`config.mk`:
```
export PLATFORM = asap7
export DESIGN_NAME = rvv_vsetvl_unit
export DESIGN_NICKNAME = d
export VERILOG_FILES = /design/src/rtl/rvv_vsetvl_unit_pkg.sv /design/src/rtl/rvv_vlmax_calc.sv /design/src/rtl/rvv_vsetvl_unit.sv
export SDC_FILE = /design/constraint.sdc
export NUM_CORES = 1
export LEC_CHECK = 0
export BUFFER_PORTS_ARGS = -buffer_cell BUFx2_ASAP7_75t_R
export CAP_MARGIN = 15
export CORE_MARGIN = 2.5
export CORE_UTILIZATION = 50
export CORNER = BC
export CTS_CLUSTER_DIAMETER = 40
export DETAILED_ROUTE_END_ITERATION = 16
export PLACE_DENSITY = 0.76
export SETUP_SLACK_MARGIN = 10.0
export SYNTH_ARGS = -nofsm -noshare
export SYNTH_HDL_FRONTEND = slang
export SYNTH_SLANG_ARGS = --single-unit
```
`constraint.sdc`:
```
# times in ps, capacitances in fF
create_clock -name clk -period 887 [get_ports clk]
set_clock_uncertainty 20 [all_clocks]
set_input_delay 177.4 -clock clk [delete_from_list [all_inputs] [get_ports clk]]
set_output_delay 177.4 -clock clk [all_outputs]
set_load 1 [all_outputs]
```
`src/rtl/rvv_vsetvl_unit_pkg.sv`:
```
// Shared types for the RVV vector-configuration unit: vtype fields, SEW/LMUL
// encodings and the vset uop opcode.
package rvv_vsetvl_unit_pkg;

  typedef enum logic [1:0] {
    VSETVLI  = 2'd0,
    VSETIVLI = 2'd1,
    VSETVL   = 2'd2
  } vset_op_e;

  typedef enum logic [2:0] {
    SEW8  = 3'd0,
    SEW16 = 3'd1,
    SEW32 = 3'd2,
    SEW64 = 3'd3
  } sew_e;

  typedef enum logic [2:0] {
    LMUL1    = 3'd0,
    LMUL2    = 3'd1,
    LMUL4    = 3'd2,
    LMUL8    = 3'd3,
    LMUL_RSV = 3'd4,
    LMUL1_8  = 3'd5,
    LMUL1_4  = 3'd6,
    LMUL1_2  = 3'd7
  } lmul_e;

  typedef struct packed {
    logic  vma;
    logic  vta;
    sew_e  vsew;
    lmul_e vlmul;
  } vtype_t;

  // Right-shift amount for fractional LMUL: 1/8 -> 3, 1/4 -> 2, 1/2 -> 1.
  function automatic logic [2:0] frac_shift(input logic [2:0] vlmul);
    return 3'd4 - {1'b0, vlmul[1:0]};
  endfunction

endpackage

```
`src/rtl/rvv_vlmax_calc.sv`:
```
// Combinational vtype legality and VLMAX = VLEN/SEW*LMUL using shifts only.
// SEW64 support is compiled in with RVV_VSETVL_SEW64_EN.
module rvv_vlmax_calc
  import rvv_vsetvl_unit_pkg::*;
#(
  parameter int VLEN = 128,
  parameter int XLEN = 32,
  parameter int ELEN = 32
) (
  input  logic [2:0]      vsew,
  input  logic [2:0]      vlmul,
  input  logic            rsv,
  output logic            vill,
  output logic [XLEN-1:0] vlmax
);

  logic            sew_ok;
  logic            frac_ok;
  logic [10:0]     sew_bits;
  logic [XLEN-1:0] base;

  always_comb begin
`ifdef RVV_VSETVL_SEW64_EN
    sew_ok = (vsew <= SEW32) || ((vsew == SEW64) && (ELEN == 64));
    base   = XLEN'(VLEN) >> ({1'b0, vsew} + 4'd3);
`else
    sew_ok = (vsew <= SEW32);
    base   = XLEN'(VLEN) >> ({2'b00, vsew[1:0]} + 4'd3);
`endif
    sew_bits = 11'd8 << vsew;
    frac_ok  = 1'b1;
    if (!vlmul[2]) begin
      vlmax = base << vlmul[1:0];
    end else begin
      vlmax   = base >> frac_shift(vlmul);
      // SEW must fit in ELEN*LMUL when LMUL is fractional
      frac_ok = int'(sew_bits) <= (ELEN >> frac_shift(vlmul));
    end
    vill = rsv || (vlmul == LMUL_RSV) || !sew_ok || !frac_ok;
  end

endmodule

```
`src/rtl/rvv_vsetvl_unit.sv`:
```
// Two-stage vsetvl/vsetivli/vsetvl unit holding architectural vtype/vl.
// Optional SEW64 support: define RVV_VSETVL_SEW64_EN.
module rvv_vsetvl_unit
  import rvv_vsetvl_unit_pkg::*;
#(
  parameter int VLEN = 128,
  parameter int XLEN = 32,
  parameter int ELEN = 32
) (
  input  logic            clk,
  input  logic            rst_n,
  input  logic            flush,
  input  logic            in_valid,
  output logic            in_ready,
  input  vset_op_e        in_op,
  input  logic            in_rs1_x0,
  input  logic            in_rd_x0,
  input  logic [XLEN-1:0] in_avl,
  input  logic [XLEN-1:0] in_vtype,
  output logic            out_valid,
  input  logic            out_ready,
  output logic [XLEN-1:0] out_rd_data,
  output logic            out_rd_we,
  output logic [XLEN-1:0] vtype_q,
  output logic [XLEN-1:0] vl_q,
  output logic            vill_q
);

  localparam logic [XLEN-1:0] VILL_VTYPE = {1'b1, {(XLEN-1){1'b0}}};

  typedef struct packed {
    vset_op_e        op;
    logic            rs1_x0;
    logic            rd_x0;
    logic [XLEN-1:0] avl;
    logic [XLEN-1:0] vtype;
  } uop_t;

  typedef struct packed {
    logic [XLEN-1:0] vl;
    logic [XLEN-1:0] vtype;
    logic            rd_we;
  } res_t;

  uop_t            s1_q, s1_d;
  res_t            s2_q, s2_d, res;
  logic            s1_valid_q, s1_valid_d;
  logic            s2_valid_q, s2_valid_d;
  logic [XLEN-1:0] vl_d, vtype_d;
  logic            s2_load, commit, keep_vl, vill, cfg_vill, vtype_rsv;
  logic [XLEN-1:0] cur_vl, avl, vlmax;

  // A set top bit in a requested vtype is treated like any other reserved bit.
  assign vtype_rsv = |s1_q.vtype[XLEN-1:8];

  rvv_vlmax_calc #(.VLEN(VLEN), .XLEN(XLEN), .ELEN(ELEN)) u_vlmax (
    .vsew  (s1_q.vtype[5:3]),
    .vlmul (s1_q.vtype[2:0]),
    .rsv   (vtype_rsv),
    .vill  (cfg_vill),
    .vlmax (vlmax)
  );

  always_comb begin
    s2_load  = s1_valid_q && (!s2_valid_q || out_ready);
    in_ready = !flush && (!s1_valid_q || s2_load);
    commit   = s2_valid_q && out_ready && !flush;

    // The older uop sitting in S2 is the "current" state for the one in S1
    cur_vl  = s2_valid_q ? s2_q.vl : vl_q;
    keep_vl = (s1_q.op != VSETIVLI) && s1_q.rs1_x0 && s1_q.rd_x0;
    if (s1_q.op == VSETIVLI) avl = {{(XLEN-5){1'b0}}, s1_q.avl[4:0]};
    else if (!s1_q.rs1_x0)   avl = s1_q.avl;
    else if (!s1_q.rd_x0)    avl = '1;
    else                     avl = cur_vl;
    vill = cfg_vill || (keep_vl && (cur_vl > vlmax));

    res.vl    = vill ? '0 : ((avl < vlmax) ? avl : vlmax);
    res.vtype = vill ? VILL_VTYPE : s1_q.vtype;
    res.rd_we = !s1_q.rd_x0;

    s1_d       = s1_q;
    s1_valid_d = s1_valid_q;
    if (in_ready) begin
      s1_valid_d = in_valid;
      if (in_valid)
        s1_d = '{op: in_op, rs1_x0: in_rs1_x0, rd_x0: in_rd_x0, avl: in_avl, vtype: in_vtype};
    end
    if (flush) s1_valid_d = 1'b0;

    s2_d       = s2_q;
    s2_valid_d = s2_valid_q;
    if (s2_load) begin
      s2_d       = res;
      s2_valid_d = 1'b1;
    end else if (commit) begin
      s2_valid_d = 1'b0;
    end
    if (flush) s2_valid_d = 1'b0;

    vl_d    = commit ? s2_q.vl    : vl_q;
    vtype_d = commit ? s2_q.vtype : vtype_q;
  end

  always_ff @(posedge clk or negedge rst_n) begin
    if (!rst_n) begin
      s1_q       <= '0;
      s1_valid_q <= 1'b0;
      s2_q       <= '0;
      s2_valid_q <= 1'b0;
      vl_q       <= '0;
      vtype_q    <= VILL_VTYPE;
    end else begin
      s1_q       <= s1_d;
      s1_valid_q <= s1_valid_d;
      s2_q       <= s2_d;
      s2_valid_q <= s2_valid_d;
      vl_q       <= vl_d;
      vtype_q    <= vtype_d;
    end
  end

  assign out_valid   = s2_valid_q;
  assign out_rd_data = s2_q.vl;
  assign out_rd_we   = s2_q.rd_we;
  assign vill_q      = vtype_q[XLEN-1];

endmodule
```
Word level (Yosys, flattened, before mapping). Index checks and enable logic that the tools add are counted.

Register bits: 199. Input port bits: 73. Output and inout port bits: 100. Word-level logic and storage cells: 63.

$add $sub $neg: 2. Magnitude comparators: 4. Eq/ne operators: 3. Shifts and indexed selects: 5. Muxes and demuxes: 14. Reduce and logical (&&, ||, !) cells: 23.

Operator list (number): 2-to-1 mux 32 bit (8); greater-than comparator 32 bit (1); less-or-equal comparator 12 x 32 -> 1 bit (1); < comparator 32 bit (1); left shift 32 x 2 -> 32 bit (1); >> shifter 32 x 3 -> 32 bit (1); >> shifter 6 x 3 -> 32 bit (first input constant) (1); >> shifter 8 x 4 -> 32 bit (first input constant) (1); OR reduction 24 bit (1); left shift 4 x 3 -> 11 bit (first input constant) (1); logical AND 1 bit (7); logical NOT 1 bit (6); logical OR 1 bit (6); 2-to-1 mux 1 bit (6); adder 2 x 2 -> 3 bit (second input constant) (1); equality test 3 bit (second input constant) (1); less-or-equal comparator 3 x 2 -> 1 bit (second input constant) (1); nonzero test 3 bit (1); subtractor 3 x 2 -> 3 bit (first input constant) (1); equality test 2 x 1 -> 1 bit (second input constant) (1); inequality test 2 x 1 -> 1 bit (second input constant) (1); AND reduction 2 bit (1); nonzero test 2 bit (1).

Depth between registers and ports, before layout. Gate-level depths: netlist (run 1).

Depth in word-level cells: 8. Mapped depth: 12. Gate-level depth less buffers: 9.

Hierarchy. Synthesis (run 1) repeated with hierarchy kept, for this count alone.

Cell total of the unflattened synthesis: 1261. Area total of the unflattened synthesis: 176.797 um^2.

By module, submodules not included: rvv_vsetvl_unit (times used 1, cells each 1205, area each 172.204 um^2, sequential area each 75.437 um^2); rvv_vlmax_calc (times used 1, cells each 56, area each 4.593 um^2, sequential area each 0.000 um^2).

Least setup slack after synthesis (run 1). OpenSTA, ideal clock, no wires.

Kind: input to output. Start point: input out_ready. End point: output in_ready. Arrival time: 218.3 ps. Data required time: 689.6 ps. Slack: 471.3 ps. Cell stages on the path: 2. Buffers on the path: 0. Cells stage by stage: OR3x1 > AND2x2.

Word-level cells in the longest chain between the ends: 4.

RTL lines: start, declared (RTL line rvv_vsetvl_unit.sv:21) `input logic out_ready,`; logical OR 1 bit (RTL line rvv_vsetvl_unit.sv:65) `s2_load = s1_valid_q && (!s2_valid_q || out_ready);`; logical AND 1 bit (RTL line rvv_vsetvl_unit.sv:65); logical OR 1 bit (RTL line rvv_vsetvl_unit.sv:66) `in_ready = !flush && (!s1_valid_q || s2_load);`; logical AND 1 bit (RTL line rvv_vsetvl_unit.sv:66); end, declared (RTL line rvv_vsetvl_unit.sv:14) `output logic in_ready,`.

Every way passes these cells.

Final worst setup path (run 1). Ends and elaborated chain as after synthesis.

==> results of run 1 <==
-- worst max path at each step --
stage              start       end  slack (ps)  cells past startpoint
2_1_floorplan  out_ready  in_ready         471                      2
3_3_place_gp   out_ready  in_ready         440                      4
3_5_place_dp   out_ready  in_ready         439                      4
4_1_cts        out_ready  in_ready         439                      4
5_1_grt        out_ready  in_ready         437                      4
6_report       out_ready  in_ready         439                      4
-- metrics by stage --
stage          worst slack [ps]  power, mW
2_1_floorplan               471      0.316
3_3_place_gp                440      0.335
3_5_place_dp                439      0.338
4_1_cts                     439      0.438
5_1_grt                     437      0.453
6_report                    439      0.437
-- cells by family after synthesis --
group	count (synthesis)	synth area share [%]
compound gates	153	19.2
xor+xnor	11	2.16
fa+ha+maj	3	0.475
buf+inv	154	12.4
flops	103	47.1
other cells	2	0.105
simple gates	168	18.7
-- routing by layer --
layer	global-route usage, %	vias to the layer above	share of wire (%)
M7	0	-	0
M6	0	0	0
M5	4.19	10	9.9
M4	3.95	145	14
M3	12.4	421	43
M2	13.5	2924	33
M1	-	2083	-
-- flip-flops by register name (all words and copies together), names as in the netlist --
register / flops
s1_q: 68
s2_q: 8
out_rd_data: 8
s1_valid_q: 1
out_rd_we: 1
vl_q: 8
vtype_q: 8
out_valid: 1
-- area by class of cell --
| class | instances | area, sq um |
|---|---|---|
| fill | 875 | 64.3 |
| sequential | 103 | 39.0 |
| multi-input combinational | 335 | 33.7 |
| tie | 175 | 7.65 |
| timing repair buffer | 102 | 7.46 |
| tap | 92 | 2.68 |
| inverter | 44 | 1.94 |
| clock buffer | 10 | 1.15 |
| clock inverter | 6 | 1.05 |
-- cells in the final DEF (no fill, tap or decap), types with 2 or more instances in the layout --
cell type     instances
DFFASRHQNx1         103
TIEHIx1             103
BUFx2               100
AO21x1               85
NOR2x1               74
TIELOx1              72
INVx1                43
OA21x2               27
NAND2x1              23
AND2x2               22
AND4x1               11
AND3x1               11
AND5x1                9
OAI22x1               9
BUFx4                 9
OR3x1                 6
AOI21x1               5
OA211x2               5
XOR2x2                5
AO221x1               4
XNOR2x2               4
AO32x1                4
AO22x1                3
AO22x2                3
OR2x2                 3
MAJx2                 3
NAND3x1               2
AOI22x1               2
AND4x2                2
XNOR2x1               2
CKINVDCx6p67          2
INVx4                 2
BUFx3                 2
-- power breakdown --
part	switching [mW]	internal (mW)	total, mW
Clock	0.0639	0.0379	0.102
Combinational	0.0727	0.0769	0.150
Sequential	0.0200	0.165	0.185
==> flow_metrics.py, run 1 <==
metrics = {
    "setup_path": {
        "path_common_cell": "BUFx2",
        "r2r_setup_slack_ps": 541,
        "startpoint_type": "input pin",
        "cp_cell_sequence": "BUFx2 > OR3x1 > AND2x2 > BUFx2",
        "max_stage_delay_ps": 28,
        "cp.arrival_ps": 250,
        "crit-reg2reg-capture": "out_rd_data[7]$_DFFE_PN0P_",
        "cp_slowest_cell": "OR3x1",
        "critPathRequiredTime_ps": 690,
        "crit_type": "in2out",
        "rr_worst_depth": 9,
        "worst-path-buf-inv": 2,
        "critPathMaxFanout": 3,
        "crit_family": "simple AND/OR/NAND/NOR gates",
        "r2r-start": "s1_q[4]$_DFFE_PN0P_",
        "critPathCaptureType": "output pin",
    },
    "timing": {
        "hold_ws_ps": 20.3,
        "post-route-period-util_pct": 50.5,
        "relSlewSlack_pct": 23.0,
        "maxSlewViolCount": 0,
        "fin_setup_tns_ps": 0,
        "hold_viol": 0,
        "worst_slew_pin_slew_ps": 247,
        "rsz0062_at_grt": "no",
        "fin_crit_ps": 448,
        "finalSetupViolCount": 0,
        "max_freq_mhz": 2230,
    },
    "power_and_ir_drop": {
        "p_leak_nw": 42.3,
        "ir_drop_mv": 1.29,
        "powerDensity_nw_per_um2": 4610,
    },
    "run_status": {
        "status": "complete, no violations",
    },
    "floorplanning": {
        "start_util_pct": 52.2,
        "ios": 173,
        "core_area_sq_um": 159,
        "die_area_sq_um": 320,
        "rows": 46,
        "die_h_microns": 17.9,
        "die_w_microns": 17.9,
    },
    "final_layout": {
        "utilization_pct": 59.6,
        "syn_to_final_growth_pct": 14.1,
        "diodes": 0,
        "drive_gt1_share_pct": 25.8,
        "fin_area_sq_um": 94.7,
        "fin_cells": 867,
        "nets": 843,
    },
    "min_path": {
        "whs_path_depth": 1,
        "holdPathEnd": "s2_q[8]$_DFFE_PN0P_",
        "hold_class": "reg2reg",
        "min_from": "s1_q[7]$_DFFE_PN0P_",
    },
    "global_routing": {
        "grt_max_degree": 84,
        "grt_pass1_wl_microns": 2790,
        "grtUsageTotal_pct": 6.87,
        "gr-total-overflow": 0,
        "first_global_vias": 5219,
    },
    "route": {
        "m4_length_microns": 250,
        "ant_nets": 0,
        "avgViaCountPerCell": 6.44,
        "wl_m2_microns": 610,
        "firstDrtPassIters": 4,
        "routed_wl_microns": 1840,
        "routedWlPerCell_microns": 2.13,
        "wl_m3_microns": 798,
        "drt-initial-drc-count": 181,
        "drc": 0,
        "vias": 5583,
    },
    "synthesis": {
        "ys_ff_latch": 103,
        "synth_area_leader_cell": "DFFASRHQNx1",
        "syn_inst": 594,
        "synth.yosys.seq_area_share_pct": 47.1,
        "yosys_warnings": 1,
        "ys_top_cells_by_count": "DFFASRHQNx1 (103), BUFx2 (102), AO21x1 (85)",
        "synth_area_sq_um": 83.0,
        "synth_async_sr_flop_share_pct": 100,
        "synth-main-ff-cell": "DFFASRHQNx1",
        "yosysMostFrequentCell": "DFFASRHQNx1",
        "synth_cell_type_count": 43,
        "synth.area.top_cells": "DFFASRHQNx1 (47%), AO21x1 (9.0%), BUFx2 (9.0%), NOR2x1 (7.8%), OA21x2 (3.3%)",
        "yosysTopAreaCellShare_pct": 47.1,
        "avgSynthCellArea_sq_um": 0.140,
    },
    "placement": {
        "gp_congestion": 0.541,
        "dp_cells": 851,
        "place_area_sq_um": 92.5,
        "dpl.hpwl_microns": 1500,
        "io_buffers": 100,
    },
    "clock_tree": {
        "clock_latency_ps": 51,
        "clkTransAtPathRegs_ps": 23,
        "cts_root_buf": "BUFx4",
        "htree_num_levels": 3,
        "postCtsSetupBuffers": 0,
        "cts_tree": "done",
        "clock-sinks": 103,
        "cts_hold_buffers": 0,
        "cts_made_buffers": 9,
        "clock_path_buffers": 2,
        "cts_resized": 0,
    },
    "flow_run": {
        "maxCapViolCount": 0,
    },
}
No activity file was read; power rests on OpenSTA's default activity.
==> run 2: changes to the inputs <==
--- a/config.mk
+++ b/config.mk
@@ -5,6 +5,7 @@
 export SDC_FILE = /design/constraint.sdc
 export NUM_CORES = 1
 export LEC_CHECK = 0
+export ABC_AREA = 1
 export BUFFER_PORTS_ARGS = -buffer_cell BUFx2_ASAP7_75t_R
 export CAP_MARGIN = 15
 export CORE_MARGIN = 2.5
@@ -12,7 +13,7 @@
 export CORNER = BC
 export CTS_CLUSTER_DIAMETER = 40
 export DETAILED_ROUTE_END_ITERATION = 16
-export PLACE_DENSITY = 0.76
+export PLACE_DENSITY = 0.74
 export SETUP_SLACK_MARGIN = 10.0
 export SYNTH_ARGS = -nofsm -noshare
 export SYNTH_HDL_FRONTEND = slang
==> constraint.sdc (replaced) <==
# times in ps, capacitances in fF
create_clock -name clk -period 450 [get_ports clk]
set_clock_uncertainty 20 [all_clocks]
set_input_delay 90 -clock clk [delete_from_list [all_inputs] [get_ports clk]]
set_output_delay 90 -clock clk [all_outputs]
set_load 1 [all_outputs]
==> run 2 against run 1 <==
Effect of this change: final cell count grew 22%; wire length grew 15%; worst setup slack lost 370 ps; critical path depth is the same; global-route usage grew 0.096 points; largest cell class is now multi-input combinational cells; flip-flop and latch count is the same; area after synthesis grew 20%; largest power group unchanged; sequential share of layout area shrank 6.2 points; sequential power grew 91%; power grew 110%; synthesized cell count grew 30%.
==> flow_metrics.py, run 2 <==
metrics = {
    "run_status": {
        "status": "complete, no violations",
    },
    "timing": {
        "hold_ws_ps": 26.4,
        "fin_crit_ps": 385,
        "worst_slew_pin_slew_ps": 202,
        "setup_ws_ps": 64.9,
        "max_freq_mhz": 2600,
        "hold_viol": 0,
        "finalSetupViolCount": 0,
        "maxSlewViolCount": 0,
        "rsz0062_at_grt": "no",
        "fin_setup_tns_ps": 0,
        "relSlewSlack_pct": 36.9,
        "post-route-period-util_pct": 85.6,
    },
    "min_path": {
        "hold_class": "in2reg",
        "holdPathEnd": "s1_q[54]$_DFFE_PN0P_",
        "whs_path_depth": 2,
        "min_from": "in_avl[22]",
    },
    "synthesis": {
        "synth.yosys.seq_area_share_pct": 39.3,
        "synth_async_sr_flop_share_pct": 100,
        "synth_cell_type_count": 35,
        "yosys_warnings": 1,
        "synth_area_leader_cell": "DFFASRHQNx1",
        "synth_area_sq_um": 99.4,
        "ys_ff_latch": 103,
        "syn_inst": 773,
        "ys_top_cells_by_count": "NOR2x1 (108), BUFx2 (105), DFFASRHQNx1 (103)",
        "yosysMostFrequentCell": "NOR2x1",
        "synth-main-ff-cell": "DFFASRHQNx1",
        "synth.area.top_cells": "DFFASRHQNx1 (39%), NOR2x1 (9.5%), AO21x1 (8.0%), BUFx2 (7.7%), NAND2x1 (7.7%)",
        "avgSynthCellArea_sq_um": 0.129,
        "yosysTopAreaCellShare_pct": 39.3,
    },
    "route": {
        "avgViaCountPerCell": 6.19,
        "drc": 0,
        "firstDrtPassIters": 4,
        "routedWlPerCell_microns": 2.01,
        "ant_nets": 0,
        "drt-initial-drc-count": 180,
        "routed_wl_microns": 2120,
        "vias": 6548,
    },
    "setup_path": {
        "startpoint_type": "flip-flop",
        "cp.arrival_ps": 275,
        "critPathCaptureType": "output pin",
        "rr_worst_depth": 7,
        "r2r_setup_slack_ps": 95,
        "critPathMaxFanout": 16,
        "critPathRequiredTime_ps": 340,
        "crit_type": "reg2out",
        "r2r-start": "out_valid$_DFFE_PN0P_",
        "crit-reg2reg-capture": "s1_q[50]$_DFFE_PN0P_",
    },
    "clock_tree": {
        "clkTransAtPathRegs_ps": 27,
        "cts_root_buf": "BUFx4",
        "cts_resized": 0,
        "htree_num_levels": 3,
        "clock_latency_ps": 53,
        "postCtsSetupBuffers": 0,
        "cts_made_buffers": 9,
        "cts_hold_buffers": 0,
        "cts_tree": "done",
        "clock-sinks": 103,
        "clock_path_buffers": 2,
    },
    "power_and_ir_drop": {
        "ir_drop_mv": 2.96,
        "p_leak_nw": 50.2,
        "powerDensity_nw_per_um2": 8110,
    },
    "final_layout": {
        "syn_to_final_growth_pct": 12.1,
        "nets": 1024,
        "diodes": 0,
        "drive_gt1_share_pct": 17.2,
        "fin_area_sq_um": 111,
        "largest-register": "s1_q",
        "mostFrequentLayoutCell": "NOR2x1",
        "largest_register_ffs": 68,
        "final_cell_mix": "NOR2x1 (108), DFFASRHQNx1 (103), TIEHIx1 (103)",
    },
    "global_routing": {
        "grtUsageTotal_pct": 6.97,
        "gr-total-overflow": 0,
        "first_global_vias": 6164,
        "grt_max_degree": 54,
        "grt_pass1_wl_microns": 3290,
    },
    "floorplanning": {
        "die_w_microns": 19.1,
        "core_area_sq_um": 193,
        "start_util_pct": 51.4,
        "die_area_sq_um": 365,
        "rows": 51,
        "die_h_microns": 19.1,
        "ios": 173,
    },
    "placement": {
        "place_area_sq_um": 109,
        "io_buffers": 100,
        "gp_congestion": 0.563,
        "dpl.hpwl_microns": 1780,
        "pre_cts_slack_ps": 102,
    },
    "flow_run": {
        "maxCapViolCount": 0,
    },
}
## run 2: per-stage QoR
step	power [mW]	std cells	util (%)
2_1_floorplan	0.678	946	-
3_3_place_gp	0.712	1042	56.4
3_5_place_dp	0.715	1042	56.4
4_1_cts	0.906	1058	57.6
5_1_grt	0.937	1058	57.6
6_report	0.904	1058	57.6
## run 2: routing by layer
metal | track usage [%] | vias up | wire, microns
M1 | - | 2592 | -
M2 | 14.4 | 3426 | 755
M6 | 0 | 0 | 0
M5 | 2.80 | 0 | 142
M7 | 0 | - | 0
M3 | 12.7 | 422 | 933
M4 | 4.41 | 108 | 293
## run 2: power by group
part           internal (mW)  switching (mW)  leakage [nW]
combinational          0.138           0.215          37.4
sequential             0.310          0.0438          11.5
clock                 0.0629           0.134          1.29
## run 2: logic make-up (layout without fill, tap and decap cells)
| kind of cell | count (synthesis) | in the layout | synth area share, % |
|---|---|---|---|
| buffers and inverters | 193 | 203 | 12.8 |
| AND/OR/NAND/NOR | 267 | 267 | 25.6 |
| adder cells (fa/ha/maj) | 1 | 1 | 0.132 |
| other | 2 | 175 | 0.0880 |
| AO/OA/AOI/OAI | 200 | 200 | 20.9 |
| flip-flops | 103 | 103 | 39.3 |
| XOR/XNOR | 7 | 7 | 1.13 |
## run 2: how the worst max path moves through the flow
stage	startpoint	slack (ps)	cells after the start	end
floorplan	s1_q[3]$_DFFE_PN0P_	164	12	out_rd_data[0]$_DFFE_PN0P_
detailed placement	out_valid$_DFFE_PN0P_	102	7	s1_q[50]$_DFFE_PN0P_
global route	out_valid$_DFFE_PN0P_	52	4	in_ready
CTS	out_valid$_DFFE_PN0P_	63	4	in_ready
finish	out_valid$_DFFE_PN0P_	65	4	in_ready
global placement	out_valid$_DFFE_PN0P_	103	7	s1_q[49]$_DFFE_PN0P_
## run 2: layout make-up
type	instances	area, sq um
tie cells	175	7.65
inverters	79	3.72
repair buffers	108	8.16
multi-input cells	475	47.6
fillers	1098	81.9
flip-flops and latches	103	39.0
clock buffers	9	0.919
clock inverters	7	1.40
well taps	102	2.97
## run 2: worst max-delay path, stage by stage (launching register included)
cell and delay, ps:
DFFASRHQNx1 97, NOR2x1 32, AND2x2 26, NOR2x1 37, BUFx2 27
==> run 3: changes to the inputs <==
==> constraint.sdc (replaced) <==
# times in ps, capacitances in fF
create_clock -name clk -period 450 [get_ports clk]
set_clock_uncertainty 20 [all_clocks]
set_input_delay 22.5 -clock clk [delete_from_list [all_inputs] [get_ports clk]]
set_output_delay 22.5 -clock clk [all_outputs]
set_load 1 [all_outputs]
==> run 3 against run 2 <==
Effect of this change: the run now ends with negative hold slack, max-slew violations unresolved; core utilization is 10 points higher; first-iteration DRC count rose by 3.9%; power is 10% higher; final cell count increased by 26%; clock-buffer cell count increased by 1; fmax rose by 9.2%; sequential power about the same; die area unchanged; global-route usage increased by 1.1 points; sequential share of layout area down 5.3 points; worst hold slack lost 30 ps; critical path type is now reg2reg; critical endpoint is now out_rd_data[4]$_DFFE_PN0P_.
==> flow_metrics.py, run 3 (same netlist as run 2, synthesis figures left out) <==
metrics = {
    "timing": {
        "finalSetupViolCount": 0,
        "maxSlewViolCount": 46,
        "hold_viol": 3,
        "setup_ws_ps": 97.2,
        "post-route-period-util_pct": 78.4,
        "fin_setup_tns_ps": 0,
        "max_freq_mhz": 2830,
        "relSlewSlack_pct": -8.23,
        "rsz0062_at_grt": "no",
        "worst_slew_pin_slew_ps": 346,
        "hold_ws_ps": -3.49,
        "fin_crit_ps": 353,
    },
    "setup_path": {
        "rr_worst_depth": 13,
        "r2r-start": "out_valid$_DFFE_PN0P_",
        "cp_slowest_cell": "DFFASRHQNx1",
        "critPathMaxFanout": 15,
        "cp_cell_sequence": "INVx4 > NAND2x1 > NAND2x1 > INVx1 > OAI21x1 > XOR2x2 > NAND2x1 > INVx1 > AOI21x1 > OAI21x1 > AOI21x1 > NAND2x1 > OAI21x1",
        "cp.arrival_ps": 370,
        "r2r_setup_slack_ps": 97,
        "crit-reg2reg-capture": "out_rd_data[4]$_DFFE_PN0P_",
        "critPathCaptureType": "flip-flop",
        "crit_type": "reg2reg",
        "crit_family": "flip-flops",
        "path_common_cell": "NAND2x1",
        "critPathRequiredTime_ps": 467,
        "startpoint_type": "flip-flop",
        "worst-path-buf-inv": 3,
        "max_stage_delay_ps": 94,
    },
    "route": {
        "drc": 0,
        "drt-initial-drc-count": 187,
        "routedWlPerCell_microns": 2.07,
        "vias": 8478,
        "routed_wl_microns": 2770,
        "ant_nets": 0,
        "avgViaCountPerCell": 6.35,
        "firstDrtPassIters": 4,
    },
    "floorplanning": {
        "ios": 173,
        "core_area_sq_um": 193,
        "die_h_microns": 19.1,
        "die_w_microns": 19.1,
        "die_area_sq_um": 365,
        "start_util_pct": 51.4,
        "rows": 51,
    },
    "global_routing": {
        "gr-total-overflow": 0,
        "first_global_vias": 7247,
        "grtUsageTotal_pct": 8.08,
        "grt_pass1_wl_microns": 3870,
        "grt_max_degree": 104,
    },
    "final_layout": {
        "fin_cells": 1336,
        "largest_register_ffs": 68,
        "diodes": 0,
        "fin_area_sq_um": 131,
        "mostFrequentLayoutCell": "BUFx2",
        "seq_area_sq_um": 39.0,
        "final_cell_mix": "BUFx2 (379), NOR2x1 (108), DFFASRHQNx1 (103), TIEHIx1 (103), AO21x1 (91)",
        "largest-register": "s1_q",
        "syn_to_final_growth_pct": 32.1,
        "nets": 1302,
        "drive_gt1_share_pct": 35.8,
        "fill_cells": 881,
        "multi_input_area_sq_um": 47.6,
    },
    "placement": {
        "io_buffers": 100,
        "pre_cts_slack_ps": 101,
        "dp_cells": 1041,
        "dpl.hpwl_microns": 1740,
        "place_area_sq_um": 109,
        "gp_congestion": 0.568,
    },
    "run_status": {
        "failed_checks": "negative hold slack, max-slew violations",
        "status": "finished, violations left",
    },
    "clock_tree": {
        "clkTransAtPathRegs_ps": 26,
        "clock_latency_ps": 53,
        "clock-sinks": 103,
        "htree_num_levels": 3,
        "cts_tree": "done",
        "clock_path_buffers": 2,
        "cts_made_buffers": 9,
        "cts_root_buf": "BUFx4",
    },
    "flow_run": {
        "maxCapViolCount": 0,
    },
    "power_and_ir_drop": {
        "ir_drop_mv": 3.27,
        "powerDensity_nw_per_um2": 7600,
        "p_leak_nw": 62.4,
    },
    "min_path": {
        "hold_class": "in2async",
    },
}
[run 3: changes by cell type in the layout (fill, tap and decap cells not counted), sizes merged]
| cell | delta |
|---|---|
| INV | +1 |
| CKINVDC | -2 |
| BUF | +279 |
[run 3: what timing repair did]
action                                  CTS  global route
endpoints found under the hold margin   173            94
resized for setup                         0             0
endpoints found under the setup margin    0             0
hold buffers                            214            65
setup buffers                             0             0
[run 3: report_power, final]
part	switching (mW)	internal, mW	leakage, nW
Sequential	0.0466	0.311	11.5
Clock	0.134	0.0697	1.33
Combinational	0.243	0.193	49.6
Total	0.424	0.574	62.4
[run 3: area by class of cell]
type                    count  area share [%]
inverters                  79            2.83
repair buffers            386            21.6
multi-input cells         475            36.2
tie cells                 175            5.83
flip-flops and latches    103            29.7
clock inverters             6           0.633
clock buffers              10           0.833
well taps                 102            2.27
[run 3: stage by stage]
| stage | util [%] | power [mW] |
|---|---|---|
| after floorplan | - | 0.678 |
| final | 67.9 | 0.998 |
| after global routing | 67.9 | 1.02 |
| after detailed placement | 56.4 | 0.714 |
| after global placement | 56.4 | 0.712 |
| after CTS | 65.5 | 0.965 |
[run 3: worst max-delay path by stage]
stage | start | to | slack (ps) | cells after the start
6_report | out_valid$_DFFE_PN0P_ | out_rd_data[4]$_DFFE_PN0P_ | 97 | 13
3_3_place_gp | out_valid$_DFFE_PN0P_ | out_rd_data[4]$_DFFE_PN0P_ | 103 | 13
2_1_floorplan | s1_q[3]$_DFFE_PN0P_ | out_rd_data[0]$_DFFE_PN0P_ | 164 | 12
5_1_grt | out_valid$_DFFE_PN0P_ | out_rd_data[2]$_DFFE_PN0P_ | 84 | 13
3_5_place_dp | out_valid$_DFFE_PN0P_ | out_rd_data[4]$_DFFE_PN0P_ | 101 | 13
4_1_cts | out_valid$_DFFE_PN0P_ | out_rd_data[4]$_DFFE_PN0P_ | 98 | 13
[run 3: worst min-delay path, stage by stage]
cell	delay, ps
BUFx2	10
BUFx2	11
BUFx2	11
BUFx2	12
BUFx6f	17
[run 3: layer usage]
| layer | GRT usage, % | wire [microns] | vias up |
|---|---|---|---|
| M7 | 0 | 0 | - |
| M6 | 0 | 0 | 0 |
| M5 | 2.21 | 121 | 0 |
| M4 | 3.46 | 394 | 122 |
| M3 | 16.7 | 1390 | 756 |
| M2 | 16.9 | 862 | 4452 |
| M1 | - | - | 3148 |
